[src/rtl/i2cmb_env_pkg.sv]
// Shared register map, command codes, status layouts and error bit positions
// for the i2cmb environment and its protocol monitor.
package i2cmb_env_pkg;

  localparam int NUM_ERR = 7;

  typedef enum logic [1:0] {
    REG_CSR  = 2'd0,
    REG_DPR  = 2'd1,
    REG_CMDR = 2'd2,
    REG_FSMR = 2'd3
  } reg_addr_e;

  typedef enum logic [2:0] {
    CMD_WAIT     = 3'b000,
    CMD_WRITE    = 3'b001,
    CMD_READ_ACK = 3'b010,
    CMD_READ_NAK = 3'b011,
    CMD_START    = 3'b100,
    CMD_STOP     = 3'b101,
    CMD_SET_BUS  = 3'b110,
    CMD_INVALID  = 3'b111
  } i2c_cmd_e;

  typedef struct packed {
    logic       don;
    logic       nak;
    logic       al;
    logic       err;
    logic       rsvd;
    logic [2:0] cmd;
  } cmdr_reg_t;

  typedef struct packed {
    logic       e;
    logic       ie;
    logic       bb;
    logic       bc;
    logic [3:0] bus_id;
  } csr_reg_t;

  typedef enum logic [2:0] {
    ERR_TIMEOUT     = 3'd0,
    ERR_BAD_CMD     = 3'd1,
    ERR_OVERLAP     = 3'd2,
    ERR_IRQ_NO_IE   = 3'd3,
    ERR_IRQ_STUCK   = 3'd4,
    ERR_WRONG_BUS   = 3'd5,
    ERR_BB_MISMATCH = 3'd6
  } err_idx_e;

  typedef enum logic [1:0] {
    IDLE = 2'd0,
    BUSY = 2'd1,
    DONE = 2'd2
  } mon_state_e;

  function automatic logic [2:0] err_popcount(input logic [NUM_ERR-1:0] v);
    logic [2:0] n;
    n = '0;
    for (int i = 0; i < NUM_ERR; i++) n = n + {2'b00, v[i]};
    return n;
  endfunction

endpackage

[src/rtl/i2c_bus_cond_detect.sv]
// START/STOP condition detector for a single I2C bus; busy tracks START..STOP.
module i2c_bus_cond_detect (
  input  logic clk_i,
  input  logic rst_i,
  input  logic scl,
  input  logic sda,
  output logic start,
  output logic stop,
  output logic busy
);

  logic scl_q;
  logic sda_q;

  assign start = scl_q & scl & sda_q & ~sda;
  assign stop  = scl_q & scl & ~sda_q & sda;

  // Previous-line registers reset high so an idle bus never looks like an edge.
  always_ff @(posedge clk_i) begin
    if (rst_i) begin
      scl_q <= 1'b1;
      sda_q <= 1'b1;
      busy  <= 1'b0;
    end else begin
      scl_q <= scl;
      sda_q <= sda;
      if (start)
        busy <= 1'b1;
      else if (stop)
        busy <= 1'b0;
    end
  end

endmodule

[src/rtl/i2cmb_protocol_monitor.sv]
// Passive i2cmb protocol monitor: shadows CSR/CMDR, tracks command lifetime and
// flags rule violations. Define I2CMB_MON_BB_CHECK_EN to enable the CSR bb check.
module i2cmb_protocol_monitor
  import i2cmb_env_pkg::*;
#(
  parameter int NUM_I2C_BUSSES     = 1,
  parameter int WB_ADDR_WIDTH      = 2,
  parameter int WB_DATA_WIDTH      = 8,
  parameter int CMD_TIMEOUT_CYCLES = 4096,
  parameter int IRQ_CLR_LATENCY    = 2,
  parameter int ERR_CNT_WIDTH      = 8
) (
  input  logic                      clk_i,
  input  logic                      rst_i,
  input  logic                      cyc_o,
  input  logic                      stb_o,
  input  logic                      we_o,
  input  logic                      ack_i,
  input  logic [WB_ADDR_WIDTH-1:0]  adr_o,
  input  logic [WB_DATA_WIDTH-1:0]  dat_o,
  input  logic [WB_DATA_WIDTH-1:0]  dat_i,
  input  logic                      irq_i,
  input  logic [NUM_I2C_BUSSES-1:0] scl_i,
  input  logic [NUM_I2C_BUSSES-1:0] sda_i,
  output logic [NUM_ERR-1:0]        err_pulse_o,
  output logic [NUM_ERR-1:0]        err_sticky_o,
  output logic [ERR_CNT_WIDTH-1:0]  err_cnt_o,
  output logic                      cmd_pending_o,
  output logic [NUM_I2C_BUSSES-1:0] bus_busy_o,
  output logic [3:0]                sel_bus_o
);

  localparam int TMR_W = (CMD_TIMEOUT_CYCLES > 0) ? $clog2(CMD_TIMEOUT_CYCLES + 1) : 1;
  localparam int LAT_W = (IRQ_CLR_LATENCY > 0) ? $clog2(IRQ_CLR_LATENCY + 1) : 1;
  localparam bit TIMEOUT_EN = (CMD_TIMEOUT_CYCLES != 0);
  localparam logic [TMR_W-1:0] TMR_LIMIT = TMR_W'(CMD_TIMEOUT_CYCLES);
  localparam logic [LAT_W-1:0] LAT_LIMIT = LAT_W'(IRQ_CLR_LATENCY);
  localparam logic [4:0] NUM_B = 5'(NUM_I2C_BUSSES);

  logic wr_hs, rd_hs;
  logic csr_wr, csr_rd, dpr_wr, cmdr_wr, cmdr_rd;
  reg_addr_e addr;

  assign wr_hs   = cyc_o & stb_o & we_o & ack_i;
  assign rd_hs   = cyc_o & stb_o & ~we_o & ack_i;
  assign addr    = reg_addr_e'(adr_o[1:0]);
  assign csr_wr  = wr_hs && (addr == REG_CSR);
  assign csr_rd  = rd_hs && (addr == REG_CSR);
  assign dpr_wr  = wr_hs && (addr == REG_DPR);
  assign cmdr_wr = wr_hs && (addr == REG_CMDR);
  assign cmdr_rd = rd_hs && (addr == REG_CMDR);

  mon_state_e        state_q, state_d;
  csr_reg_t          csr_q;
  cmdr_reg_t         cmdr_q, cmdr_d, rd_stat;
  logic [3:0]        dpr_q;
  logic [3:0]        bus_id_q, bus_id_d;
  logic [3:0]        sel_bus_q, sel_bus_d;
  logic [TMR_W-1:0]  timer_q, timer_d;
  logic              irq_q, irq_rise;
  logic              launch;
  logic              err_timeout, err_bad_cmd, err_overlap;
  logic              err_no_ie, err_stuck, err_wrong_bus, err_bb;
  logic [NUM_ERR-1:0] err_now;

  assign rd_stat  = cmdr_reg_t'(dat_i[7:0]);
  assign irq_rise = irq_i & ~irq_q;

  always_ff @(posedge clk_i) begin
    if (rst_i) begin
      state_q   <= IDLE;
      csr_q     <= '0;
      cmdr_q    <= '0;
      dpr_q     <= '0;
      bus_id_q  <= '0;
      sel_bus_q <= '0;
      timer_q   <= '0;
      irq_q     <= 1'b1;
    end else begin
      state_q   <= state_d;
      cmdr_q    <= cmdr_d;
      bus_id_q  <= bus_id_d;
      sel_bus_q <= sel_bus_d;
      timer_q   <= timer_d;
      irq_q     <= irq_i;
      if (csr_wr) csr_q <= csr_reg_t'(dat_o[7:0]);
      if (dpr_wr) dpr_q <= dat_o[3:0];
    end
  end

  // A CMDR write from IDLE/DONE starts a command; from BUSY it is an overlap
  // that relatches and restarts the timer.
  always_comb begin
    state_d     = state_q;
    cmdr_d      = cmdr_q;
    bus_id_d    = bus_id_q;
    sel_bus_d   = sel_bus_q;
    timer_d     = timer_q;
    launch      = 1'b0;
    err_timeout = 1'b0;
    err_bad_cmd = 1'b0;
    err_overlap = 1'b0;
    unique case (state_q)
      IDLE: launch = cmdr_wr;
      BUSY: begin
        timer_d = timer_q + 1'b1;
        if (csr_wr && !dat_o[7]) begin
          state_d = IDLE;
        end else if (cmdr_wr) begin
          launch      = 1'b1;
          err_overlap = 1'b1;
        end else if (irq_rise || (cmdr_rd && (dat_i[7:4] != 4'd0))) begin
          state_d = DONE;
        end else if (TIMEOUT_EN && (cmdr_q.cmd != CMD_WAIT) && (timer_q == TMR_LIMIT)) begin
          err_timeout = 1'b1;
          state_d     = IDLE;
        end
      end
      DONE: begin
        if (cmdr_rd) begin
          state_d = IDLE;
          if ((cmdr_q.cmd == CMD_INVALID) && rd_stat.don) err_bad_cmd = 1'b1;
          // Only in-range bus ids are accepted as the new selected bus.
          if (cmdr_q.cmd == CMD_SET_BUS) begin
            if ({1'b0, bus_id_q} < NUM_B) begin
              if (rd_stat.don) sel_bus_d = bus_id_q;
            end else if (!rd_stat.err) begin
              err_bad_cmd = 1'b1;
            end
          end
        end else begin
          launch = cmdr_wr;
        end
      end
      default: state_d = IDLE;
    endcase
    if (launch) begin
      state_d = BUSY;
      cmdr_d  = cmdr_reg_t'(dat_o[7:0]);
      timer_d = '0;
      if (dat_o[2:0] == CMD_SET_BUS) bus_id_d = dpr_q;
    end
  end

  logic             stuck_armed_q;
  logic [LAT_W-1:0] stuck_cnt_q;

  assign err_no_ie = irq_i & ~csr_q.ie;
  assign err_stuck = stuck_armed_q && irq_i && (stuck_cnt_q == LAT_LIMIT);

  always_ff @(posedge clk_i) begin
    if (rst_i) begin
      stuck_armed_q <= 1'b0;
      stuck_cnt_q   <= '0;
    end else if (cmdr_rd) begin
      stuck_armed_q <= 1'b1;
      stuck_cnt_q   <= '0;
    end else if (stuck_armed_q) begin
      if (!irq_i || err_stuck)
        stuck_armed_q <= 1'b0;
      else
        stuck_cnt_q <= stuck_cnt_q + 1'b1;
    end
  end

  logic [NUM_I2C_BUSSES-1:0] start_p, stop_p;

  for (genvar g = 0; g < NUM_I2C_BUSSES; g++) begin : g_bus
    i2c_bus_cond_detect u_det (
      .clk_i (clk_i),
      .rst_i (rst_i),
      .scl   (scl_i[g]),
      .sda   (sda_i[g]),
      .start (start_p[g]),
      .stop  (stop_p[g]),
      .busy  (bus_busy_o[g])
    );
  end

  always_comb begin
    err_wrong_bus = 1'b0;
    for (int b = 0; b < NUM_I2C_BUSSES; b++)
      if (start_p[b] && (!csr_q.e || (sel_bus_q != 4'(b)))) err_wrong_bus = 1'b1;
  end

`ifdef I2CMB_MON_BB_CHECK_EN
  logic [15:0] busy_pad;
  assign busy_pad = 16'(bus_busy_o);
  assign err_bb   = csr_rd && (dat_i[5] != busy_pad[sel_bus_q]);
`else
  assign err_bb = 1'b0;
`endif

  always_comb begin
    err_now                  = '0;
    err_now[ERR_TIMEOUT]     = err_timeout;
    err_now[ERR_BAD_CMD]     = err_bad_cmd;
    err_now[ERR_OVERLAP]     = err_overlap;
    err_now[ERR_IRQ_NO_IE]   = err_no_ie;
    err_now[ERR_IRQ_STUCK]   = err_stuck;
    err_now[ERR_WRONG_BUS]   = err_wrong_bus;
    err_now[ERR_BB_MISMATCH] = err_bb;
  end

  // Extra headroom bits let the add detect overflow before saturating.
  logic [ERR_CNT_WIDTH+2:0] cnt_sum;
  assign cnt_sum = {3'b000, err_cnt_o} + (ERR_CNT_WIDTH+3)'(err_popcount(err_now));

  always_ff @(posedge clk_i) begin
    if (rst_i) begin
      err_pulse_o  <= '0;
      err_sticky_o <= '0;
      err_cnt_o    <= '0;
    end else begin
      err_pulse_o  <= err_now;
      err_sticky_o <= err_sticky_o | err_now;
      err_cnt_o    <= (|cnt_sum[ERR_CNT_WIDTH+2:ERR_CNT_WIDTH]) ? '1 : cnt_sum[ERR_CNT_WIDTH-1:0];
    end
  end

  assign cmd_pending_o = (state_q != IDLE);
  assign sel_bus_o     = sel_bus_q;

  logic unused_sink;
  assign unused_sink = ^{adr_o, dat_o, dat_i, csr_rd, stop_p, csr_q, cmdr_q, rd_stat};

endmodule
[config.mk]
export PLATFORM = ihp-sg13g2
export DESIGN_NAME = i2cmb_protocol_monitor
export DESIGN_NICKNAME = d
export VERILOG_FILES = /design/src/rtl/i2cmb_env_pkg.sv /design/src/rtl/i2c_bus_cond_detect.sv /design/src/rtl/i2cmb_protocol_monitor.sv
export SDC_FILE = /design/constraint.sdc
export NUM_CORES = 1
export LEC_CHECK = 0
export CORE_UTILIZATION = 30
export CTS_BUF_LIST = sg13g2_buf_4 sg13g2_buf_8 sg13g2_buf_16
export DETAILED_ROUTE_END_ITERATION = 8
export DONT_BUFFER_PORTS = 1
export GPL_ROUTABILITY_DRIVEN = 1
export PLACE_DENSITY_LB_ADDON = 0.1
export SETUP_SLACK_MARGIN = 0.05
export SLEW_MARGIN = 25
export SYNTH_ARGS = -nofsm -noshare
export SYNTH_HDL_FRONTEND = slang
export SYNTH_HIERARCHICAL = 1
export SYNTH_SLANG_ARGS = --single-unit
[constraint.sdc]
create_clock -name clk_i -period 3.5 [get_ports clk_i]
set_clock_uncertainty 0.2 [all_clocks]
set_input_delay 0.7 -clock clk_i [delete_from_list [all_inputs] [get_ports clk_i]]
set_output_delay 0.7 -clock clk_i [all_outputs]
set_load 0.01 [all_outputs]
==> key figures, run 1 <==
Clock network
  – CTS buffer count: 17
  – Clock sinks: 59
  – Clock Tree Buf Depth: 2
  – Post-cts sizing count: 0
  – Post-CTS Setup Bufs: 0
  – CTS H-tree lvls: 4
  – Clock latency on the worst-skew pair: 0.46 ns
  – CTS tree: built
  – CTS Hold Bufs: 0
  – Worst-path clk slew: 0.03 ns
  – CTS Root Cell: buf_4

Detailed routing
  – Detailed router's first-iteration violation count: 79
  – Vias per inst: 5.599
  – Post-Route WL: 9.948 mm
  – Pre-antenna DRT Iters: 4
  – Drc violations: 0
  – Wire per inst: 24.62 um
  – Routed Antenna Nets: 0
  – Via count: 2,262

GRT
  – First-pass GRT wire length: 15.62 mm
  – Grt total ovfl: 0
  – All-Layer GR Usage: 0.05031
  – Antenna violations before repair: 0
  – Largest net degree at the start of global routing: 39
  – Vias in the first global route: 2,364

STA
  – Finish-stage setup viols: 0
  – Slew @ Worst Pin: 0.5748 ns
  – Max Fclk: 397.7 MHz
  – Max_slew headroom: 0.7708
  – Final Worst Setup Slack: 0.9856 ns
  – Final hold violations: 0
  – RSZ-0062 raised after global routing: no
  – Max-fanout violation count: 1
  – Tmin final: 2.514 ns
  – Final Slew Violations: 0
  – Tcrit/Tclk final: 0.7184
  – Fin Setup TNS: 0 ns

Cells and area
  – Utilization after layout: 0.3716
  – Area growth, synth to finish: 21.03%
  – Share of layout cells above drive strength 1: 0.05693
  – Ant diodes: 0
  – Nets@finish: 428

Critical path
  – Worst Path Max Fanout: 7
  – Slowest stage cell, crit path: a221oi_1
  – CP peak stage delay: 0.33 ns
  – Startpoint types: primary input
  – CP Class: in -> reg
  – WP data required: 3.61 ns
  – CP Data Arrival Time: 2.62 ns
  – Critical-path cell list: nor4_1 -> nor4_1 -> nor4_2 -> nand2_1 -> xor2_1 -> o21ai_1 -> a221oi_1 -> nand2_2 -> a221oi_1
  – Critical path's top delay family: simple AND/OR/NAND/NOR gates
  – CP Capture Type: flop
  – CP bufs+invs: 0

Floorplanning
  – Die Wd: 170.1 um
  – Std-Cell Rows: 35
  – TAP cells: 0
  – Io pins: 55
  – Die Area: 28,950 um^2
  – Placeable Area: 17,840 um^2
  – Starting density of the core: 0.3071
  – Die height: 170.1 um

Power and ir drop
  – Worst vdd ir: 2.736 mV
  – Leak Pwr: 732.4 nW
  – Total power: 1.979 mW
  – PwrDens: 298.4 nW/um^2

Place
  – Routability cong.: 0.4772
  – DP Wirelength: 7.628 mm
  – Pre-CTS setup slack: 0.4861 ns
  – PortBufs: 0

Min path
  – Hold Path Class: reg -> reg

Synthesis
  – YS warnings: 4
  – Synthesized cell area: 5479 um^2
  – Mapped Cells: 329
  – Syn avg cell area: 16.65 um^2

Status
  – Failing checks: fanout limit
  – Status: complete, but fails checks

Flow run
  – Max-cap violations: 0
[flip-flops by register name, indices dropped and copies added (netlist names), 3 cells and up]
register and flops:
cmdr_q 3, err_sticky_o 6, timer_q 13, sel_bus_o 4, dpr_q 4, err_pulse_o 6, err_cnt_o 8, bus_id_q 4
[cells in the final DEF (no fill, tap or decap), types with 7 or more instances in the layout]
master and n:
nor4_1 8, buf_16 16, a21o_1 8, nand3_1 15, xnor2_1 12, dfrbpq_1 59
nor2b_1 7, tiehi 59, a21oi_1 21, nand2_1 29, nand2b_1 17, nor3_1 11
xor2_1 10, and2_1 15, inv_1 22, o21ai_1 7, a221oi_1 7, nor2_1 35
[layer usage]
| layer | wire length, um | vias to the layer above | share of wire | global-route usage |
|---|---|---|---|---|
| Metal1 | - | 1253 | - | - |
| Metal2 | 4966 | 990 | 0.50 | 0.1146 |
| Metal3 | 4890 | 19 | 0.49 | 0.08881 |
| Metal4 | 91 | 0 | 0.0091 | 0 |
| Metal5 | 0 | - | 0 | 0 |
[layout make-up]
| cell class | instances | area (um^2) |
|---|---|---|
| fillers | 1134 | 11210 |
| flip-flops and latches | 59 | 2890 |
| multi-input cells | 240 | 2402 |
| clock buffers | 17 | 740.3 |
| tie cells | 61 | 442.7 |
| inverters | 17 | 92.53 |
| repair buffers | 5 | 36.29 |
| clock inverters | 5 | 27.22 |
[per-stage QoR]
stage | cell area [um^2] | instances | hold WS, ns
CTS | 6632 | 404 | 0.09512
finish | 6632 | 404 | 0.08857
detailed placement | 5864 | 382 | 0.08490
global placement | 5864 | 382 | 0.08028
global route | 6632 | 404 | 0.08557
floorplan | 5900 | 387 | 0.07351
[path summary, 6_finish.rpt]
check	startpoint	end	slack, ns	cells after the start
hold reg to reg	dpr_q[3]	bus_id_q[3]	0.09	2
setup reg to reg	g_bus[0].u_det/scl_q	err_cnt_o[5]	1.06	11
hold / removal	dpr_q[3]	bus_id_q[3]	0.09	2
setup / recovery	dat_i[7]	err_cnt_o[5]	0.99	9
[power breakdown]
| part | switching, mW | internal (mW) |
|---|---|---|
| Combinational | 0.0460 | 0.0298 |
| Clock | 0.261 | 0.701 |
| Sequential | 0.0134 | 0.927 |
| Total | 0.320 | 1.66 |
[worst register-to-register path, delay by kind of cell, from the launching register on]
kind | cells | stage delay, ns
AOI/OAI and AO/OA | 4 | 0.92
buffers and inverters | 1 | 0.04
and+or+nand+nor | 3 | 0.31
DFF | 1 | 0.18
xor gates and xnor gates | 3 | 0.64
No activity file was read; power rests on OpenSTA's default activity.
==> inputs of run 2 (changes only) <==
--- a/config.mk
+++ b/config.mk
@@ -5,6 +5,7 @@
 export SDC_FILE = /design/constraint.sdc
 export NUM_CORES = 1
 export LEC_CHECK = 0
+export ABC_AREA = 1
 export CORE_UTILIZATION = 30
 export CTS_BUF_LIST = sg13g2_buf_4 sg13g2_buf_8 sg13g2_buf_16
 export DETAILED_ROUTE_END_ITERATION = 8
==> constraint.sdc (replaced) <==
create_clock -name clk_i -period 2.45 [get_ports clk_i]
set_clock_uncertainty 0.2 [all_clocks]
set_input_delay 0.49 -clock clk_i [delete_from_list [all_inputs] [get_ports clk_i]]
set_output_delay 0.49 -clock clk_i [all_outputs]
set_load 0.01 [all_outputs]
==> run 2 against run 1 <==
Compared with the run above: the run still ends with fanout limit unresolved; register-to-register slack worse by 0.87 ns; setup slack worse by 0.80 ns; sequential power increased by 40%; critical path depth grew 11; die area fell by 3.2%; via count hardly changed; power is 40% higher; clock power is 42% higher; cell count rose by 14%; wire length down 6.6%; largest power group unchanged; highest routed layer unchanged.
==> key figures, run 2 <==
Status
  – Status: complete, but fails checks
  – Failing checks: fanout limit

Detailed routing
  – Drc violations: 0 (unchanged)
  – Wire per inst: 20.19 um (-18%)
  – Metal4 wire length: 125 um (+37%)
  – Post-Route WL: 9.289 mm (-6.6%)
  – Metal3 wire length: 3.832 mm (-22%)
  – Pre-antenna DRT Iters: 4 (unchanged)
  – Metal2 wire length: 5.331 mm (+7.3%)
  – Vias per inst: 4.915 (-12%)
  – Routed Antenna Nets: 0 (unchanged)
  – Detailed router's first-iteration violation count: 57 (-28%)
  – Via count: 2,261 (-0.044%)

STA
  – Final hold violations: 0 (unchanged)
  – Max Fclk: 442.3 MHz
  – Max_slew headroom: 0.8271 (+0.05629)
  – Final Worst Setup Slack: 0.1892 ns (-0.7964 ns)
  – Max-fanout violation count: 1 (unchanged)
  – Final Slew Violations: 0 (unchanged)
  – Tmin final: 2.261 ns
  – Finish-stage setup viols: 0 (unchanged)
  – Slew @ Worst Pin: 0.4336 ns (-0.1411 ns)
  – Hold_ws: 0.03515 ns (-0.05343 ns)
  – Fin Setup TNS: 0 ns (unchanged)
  – Tcrit/Tclk final: 0.9228
  – RSZ-0062 raised after global routing: yes

Cells and area
  – Top Registers: timer_q x13, err_cnt_o x8
  – Largest register by flop count: timer_q
  – Fin cells: 460 (+14%)
  – Ant diodes: 0 (unchanged)
  – Max FFs per register: 13 (unchanged)
  – Share of layout cells above drive strength 1: 0.1348 (+0.07785)
  – Most common cell after layout, fill and taps aside: tiehi
  – Most frequent cells in the layout: 59 x tiehi, 57 x inv_1, 57 x dfrbpq_1
  – Nets@finish: 484 (+13%)
  – Area growth, synth to finish: 31.52%

Power and ir drop
  – Leak Pwr: 660.4 nW (-9.8%)
  – Total power: 2.779 mW (+40%)
  – Worst vdd ir: 3.291 mV (+20%)
  – PwrDens: 402.1 nW/um^2 (+35%)

Synthesis
  – Mapped Cells: 340 (+3.3%)
  – Synth Flop Type: dfrbpq_1
  – Post-synthesis sequential area ratio: 0.5499
  – Synth cell types: 28
  – Synthesis-stage register bit count: 59
  – Synthesized cell area: 5256 um^2 (-4.1%)
  – Synth top area cells: dfrbpq_1 55%, nor2_1 5.5%, inv_1 5.4%
  – Synth top area share: 0.5499
  – YS warnings: 4 (unchanged)
  – Most numerous cell in the Yosys netlist: dfrbpq_1
  – Syn avg cell area: 15.46 um^2 (-7.2%)
  – Post-synth top area cell: dfrbpq_1
  – Commonest cells in the synthesized netlist: 59 x dfrbpq_1, 52 x inv_1, 40 x nor2_1, 29 x nand2_1, 25 x nor3_1

Flow run
  – Max-cap violations: 0 (unchanged)

Floorplanning
  – Die height: 167.4 um (-1.6%)
  – TAP cells: 0 (unchanged)
  – Placeable Area: 16,960 um^2 (-4.9%)
  – Die Wd: 167.4 um (-1.6%)
  – Std-Cell Rows: 34 (-2.9%)
  – Io pins: 55 (unchanged)
  – Die Area: 28,010 um^2 (-3.2%)
  – Starting density of the core: 0.3098 (+0.002773)

Critical path
  – CP Class: reg -> reg
  – Worst Path Max Fanout: 5 (-2)
  – Critical-path cell list: inv_1 -> nand2_1 -> nor3_2 -> nand3_1 -> nor2_2 -> nand3_1 -> nand2_1 -> nand2_1 -> nand3_1 -> nand3_1 -> nand3_1 -> a21oi_2 -> nor2_2 -> nor2b_2 -> nor2b_2 -> nor2b_2 -> nor3_2 -> nand3_1 -> buf_4 -> a21oi_2
  – CP Capture Type: flop
  – Critical Path Most Common Cell: nand3_1
  – CP Data Arrival Time: 2.39 ns (-0.23 ns)
  – Critical path's top delay family: simple AND/OR/NAND/NOR gates
  – Slowest stage cell, crit path: dfrbpq_1
  – CP peak stage delay: 0.18 ns (-0.15 ns)
  – CP bufs+invs: 2 (+2)
  – Startpoint types: flop
  – WP data required: 2.58 ns (-1.03 ns)

GRT
  – Grt total ovfl: 0 (unchanged)
  – GR Metal3 Demand/Resource: 0.07428 (-0.01454)
  – Vias in the first global route: 2,314 (-2.1%)
  – GR Layer Usage Metal2: 0.1204 (+0.005826)
  – All-Layer GR Usage: 0.04737 (-0.002945)
  – GRT busiest layer: Metal2
  – Antenna violations before repair: 0 (unchanged)
  – Routing usage on Metal4: 0 (unchanged)
  – First-pass GRT wire length: 14.31 mm (-8.3%)
  – Largest net degree at the start of global routing: 21 (-46%)

Clock network
  – CTS buffer count: 17 (unchanged)
  – Clock latency on the worst-skew pair: 0.45 ns (about the same)
  – Clock Tree Buf Depth: 2 (unchanged)
  – Worst-path clk slew: 0.03 ns (about the same)
  – Clock sinks: 59 (unchanged)
  – CTS H-tree lvls: 4 (unchanged)
  – CTS Root Cell: buf_4
  – CTS tree: built

Place
  – Placed Cells: 417 (+9.2%)
  – PortBufs: 0 (unchanged)
  – Routability cong.: 0.4487 (-6.0%)
  – Pre-CTS setup slack: -0.03613 ns (-0.5222 ns)
  – DP Wirelength: 6.864 mm (-10%)

Min path
  – Hold Path Class: in -> reg
==> run 2: cell type report <==
type                    count  area [um^2]
clock inverters             5        27.22
repair buffers             48        439.1
fillers                  1087        10050
inverters                  57        330.2
multi-input cells         213         2039
flip-flops and latches     59         2894
tie cells                  61        442.7
clock buffers              17        740.3
==> run 2: worst register-to-register path, delay by kind of cell, from the launching register on <==
kind                   cells  stage delay, ns
flip-flops                 1            0.18
AO/OA/AOI/OAI              2            0.15
AND/OR/NAND/NOR           16            1.43
buffers and inverters      2            0.18
==> run 2: final timing paths <==
check,startpoint,to,slack (ns),cells after the start
setup / recovery,timer_q[1],err_cnt_o[1],0.19,20
hold reg to reg,dpr_q[3],bus_id_q[3],0.09,2
hold / removal,dat_o[0],bus_id_q[3],0.04,2
setup reg to reg,timer_q[1],err_cnt_o[1],0.19,20
==> run 2: timing repair <==
item / CTS / global route
gates resized for setup: 0 / 20
hold endpoints to repair: 36 / 0
setup buffers: 0 / 9
endpoints found under the setup margin: 0 / 10
hold buffers: 9 / 0
==> run 2: report_power, final <==
| part | internal [mW] | switching [mW] | total [mW] |
|---|---|---|---|
| logic | 0.0372 | 0.0528 | 0.0901 |
| clock network | 1.00 | 0.363 | 1.37 |
| registers | 1.32 | 0.00798 | 1.32 |
| total | 2.35 | 0.424 | 2.78 |
==> run 2: per-stage QoR <==
| stage | instance area, um^2 | util |
|---|---|---|
| detailed placement | 5822 | 0.3432 |
| finish | 6913 | 0.4075 |
| global placement | 5822 | 0.3432 |
| CTS | 6737 | 0.3971 |
| floorplan | 5677 | - |
| global route | 6913 | 0.4075 |
==> run 2: cells by family (layout without fill, tap and decap cells) <==
group	after synthesis	count (layout)	synth area share
and+or+nand+nor	159	159	0.2644
buffers and inverters	65	127	0.07387
other	3	61	0.004142
AOI/OAI and AO/OA	46	46	0.08561
xor gates and xnor gates	8	8	0.02209
DFF	59	59	0.5499
==> run 2: metal layers <==
metal   vias to the layer above  part of all wire
Metal1                     1312                 -
Metal2                      943              0.57
Metal3                        6              0.41
Metal4                        0             0.013
Metal5                        -                 0
==> inputs of run 3 (changes only) <==
--- a/config.mk
+++ b/config.mk
@@ -11,6 +11,7 @@
 export DETAILED_ROUTE_END_ITERATION = 8
 export DONT_BUFFER_PORTS = 1
 export GPL_ROUTABILITY_DRIVEN = 1
+export GPL_TIMING_DRIVEN = 0
 export PLACE_DENSITY_LB_ADDON = 0.1
 export SETUP_SLACK_MARGIN = 0.05
 export SLEW_MARGIN = 25
==> run 3 against run 2 <==
Compared with the run above: the run still ends with fanout limit unresolved; critical path depth did not move; setup slack got worse by 0.044 ns; register-to-register slack got worse by 0.04 ns; core utilization fell by 0.59 points; via count rose by 0.88%; sequential share of layout area rose by 0.61 points; non-clock buffer count fell by 12; critical path type unchanged; critical endpoint is now err_cnt_o[7]; highest routed layer unchanged.
==> key figures, run 3 (synthesis gave the netlist of run 2 again) <==
Cells and area
  – Max FFs per register: 13 (unchanged)
  – Fin cells: 448 (-2.6%)
  – Largest register by flop count: timer_q
  – Fillers: 1,080 (-0.64%)
  – Top Registers: timer_q x13, err_cnt_o x8
  – Share of layout cells above drive strength 1: 0.1205 (-0.01425)
  – Nets@finish: 472 (-2.5%)
  – Most common cell after layout, fill and taps aside: tiehi
  – Most frequent cells in the layout: 59 x tiehi, 57 x inv_1, 57 x dfrbpq_1
  – Area growth, synth to finish: 29.62%
  – Ant diodes: 0 (unchanged)

Critical path
  – CP Data Arrival Time: 2.43 ns (+0.04 ns)
  – WP data required: 2.57 ns (about the same)
  – Reg-to-Reg End: err_cnt_o[7]
  – Worst reg2reg path startpoint: timer_q[1]
  – CP peak stage delay: 0.18 ns (about the same)
  – Worst Path Max Fanout: 4 (-1)
  – R2R depth: 20 (unchanged)
  – Crit path from: timer_q[1]
  – Critical-path cell list: inv_1 -> nand2_1 -> nor3_1 -> nand3_1 -> nor2_2 -> nand3_1 -> nand2_1 -> nand2_1 -> nand3_1 -> nand3_1 -> nand3_1 -> a21oi_2 -> nor2_2 -> nor2b_2 -> nor2b_2 -> nor2b_2 -> nor3_2 -> buf_2 -> nand3_1 -> a21oi_1
  – Critical path's top delay family: simple AND/OR/NAND/NOR gates
  – CP Class: reg -> reg
  – Critical Path Most Common Cell: nand3_1
  – CP bufs+invs: 2 (unchanged)
  – CP Capture Type: flop
  – Slowest stage cell, crit path: dfrbpq_1
  – Startpoint types: flop
  – Setup slack, reg-to-reg: 0.15 ns (-0.04 ns)

Flow run
  – Max-cap violations: 0 (unchanged)

Place
  – Placed Cells: 403 (-3.4%)
  – Routability cong.: 0.4485 (about the same)
  – DP Wirelength: 7.173 mm (+4.5%)
  – PortBufs: 0 (unchanged)
  – Pre-CTS setup slack: -0.2653 ns (-0.2291 ns)

Floorplanning
  – Die Wd: 167.4 um (unchanged)
  – Placeable Area: 16,960 um^2 (unchanged)
  – Starting density of the core: 0.3098 (unchanged)
  – Std-Cell Rows: 34 (unchanged)
  – Io pins: 55 (unchanged)
  – Die height: 167.4 um (unchanged)
  – TAP cells: 0 (unchanged)
  – Die Area: 28,010 um^2 (unchanged)

Power and ir drop
  – Sequential share of power: 0.476 (about the same)
  – Switching Fraction: 0.1537 (+0.001119)
  – PwrDens: 408.4 nW/um^2 (+1.6%)
  – Worst vdd ir: 4.194 mV (+27%)
  – Clock Power Share: 0.493 (+0.002)
  – Leak Pwr: 668.7 nW (+1.2%)
  – P_int: 2.354 mW (about the same)
  – Combinational share of power: 0.031 (about the same)
  – Psw: 0.4277 mW (+0.84%)

GRT
  – Grt total ovfl: 0 (unchanged)
  – Vias in the first global route: 2,376 (+2.7%)
  – All-Layer GR Usage: 0.04825 (+0.0008817)
  – Antenna violations before repair: 0 (unchanged)
  – First-pass GRT wire length: 14.67 mm (+2.5%)
  – Largest net degree at the start of global routing: 17 (-19%)

Status
  – Failing checks: fanout limit
  – Status: complete, but fails checks

Min path
  – Hold Path Class: in -> reg
  – WHS Path Cells: 3 (+1)
  – Hold Path Sink: cmdr_q[2]
  – Min-delay src: rst_i

STA
  – RSZ-0062 raised after global routing: yes
  – Final Slew Violations: 0 (unchanged)
  – Max Fclk: 434.0 MHz (-1.9%)
  – Max_slew headroom: 0.8378 (+0.01078)
  – Finish-stage setup viols: 0 (unchanged)
  – Final Worst Setup Slack: 0.1457 ns (-0.04358 ns)
  – Max-fanout violation count: 1 (unchanged)
  – Slew @ Worst Pin: 0.4066 ns (-0.02704 ns)
  – Final hold violations: 0 (unchanged)
  – Tcrit/Tclk final: 0.9405 (+0.01779)
  – Tmin final: 2.304 ns (+0.04358 ns)

Detailed routing
  – Post-Route WL: 9.360 mm (+0.76%)
  – Wire per inst: 20.89 um (+3.5%)
  – Vias per inst: 5.092 (+3.6%)
  – Drc violations: 0 (unchanged)
  – Via count: 2,281 (+0.88%)
  – Pre-antenna DRT Iters: 4 (unchanged)
  – Detailed router's first-iteration violation count: 72 (+26%)
  – Routed Antenna Nets: 0 (unchanged)

Clock network
  – Clock sinks: 59 (unchanged)
  – Clock Tree Buf Depth: 2 (unchanged)
  – CTS Root Cell: buf_4
  – CTS buffer count: 17 (unchanged)
  – Worst-path clk slew: 0.03 ns (about the same)
  – CTS tree: built
  – CTS H-tree lvls: 4 (unchanged)
  – Clock latency on the worst-skew pair: 0.46 ns (about the same)
-- run 3: final cells by class --
| class | count | area (um^2) | share of cell area |
|---|---|---|---|
| clock buffer | 17 | 740.3 | 0.1087 |
| inverter | 57 | 330.2 | 0.04847 |
| timing repair buffer | 28 | 323.0 | 0.04740 |
| sequential | 59 | 2894 | 0.4248 |
| clock inverter | 5 | 27.22 | 0.003995 |
| tie | 61 | 442.7 | 0.06498 |
| multi-input combinational | 213 | 1998 | 0.2932 |
| buffer | 8 | 58.06 | 0.008522 |
-- run 3: per-layer routing --
metal / wire length, um / GRT usage / share of wire / vias to the layer above
Metal1: - / - / - / 1285
Metal2: 5392 / 0.1252 / 0.58 / 984
Metal3: 3889 / 0.07378 / 0.42 / 12
Metal4: 78 / 0 / 0.0083 / 0
Metal5: 0 / 0 / 0 / -
-- run 3: timing repair --
item / in CTS / in global routing
endpoints found under the hold margin: 14 / 0
hold buffers: 12 / 0
setup endpoints to repair: 3 / 9
gates resized for setup: 0 / 11
setup buffers: 1 / 10
pin swaps: 1 / 15
-- run 3: tightest hold or removal path, delay by kind of cell --
family	cells	cell delay, ns
AND/OR/NAND/NOR	1	0.05
buffers and inverters	1	0.04
AO/OA/AOI/OAI	1	0.05
-- run 3: worst max-delay path by stage --
stage,endpoint,slack [ns],depth (start not counted)
2_1_floorplan,err_cnt_o[0],0.11,17
3_3_place_gp,err_cnt_o[0],-0.23,20
3_5_place_dp,err_cnt_o[3],-0.27,18
4_1_cts,err_cnt_o[3],0.11,20
5_1_grt,err_cnt_o[5],-0.06,20
6_report,err_cnt_o[7],0.15,20
-- run 3: power groups by stage --
stage                     Sequential [mW]  Clock, mW  Combinational, mW
after floorplan                      1.34          0             0.0567
after global placement               1.34          0             0.0678
after detailed placement             1.34          0             0.0708
after CTS                            1.32       1.40             0.0840
after global routing                 1.32       1.45             0.0980
final                                1.32       1.37             0.0856
-- run 3: metrics by stage --
step	setup TNS, ns	utilization	hold WS (ns)	instance area (um^2)	power, mW
after floorplan	0	-	0.06677	5677	1.392
after global placement	-1.341	0.3347	0.07584	5677	1.406
after detailed placement	-1.569	0.3368	0.07986	5714	1.409
after CTS	0	0.3944	0.01718	6692	2.809
after global routing	-0.2497	0.4016	0.02047	6813	2.872
final	0	0.4016	0.01645	6813	2.782
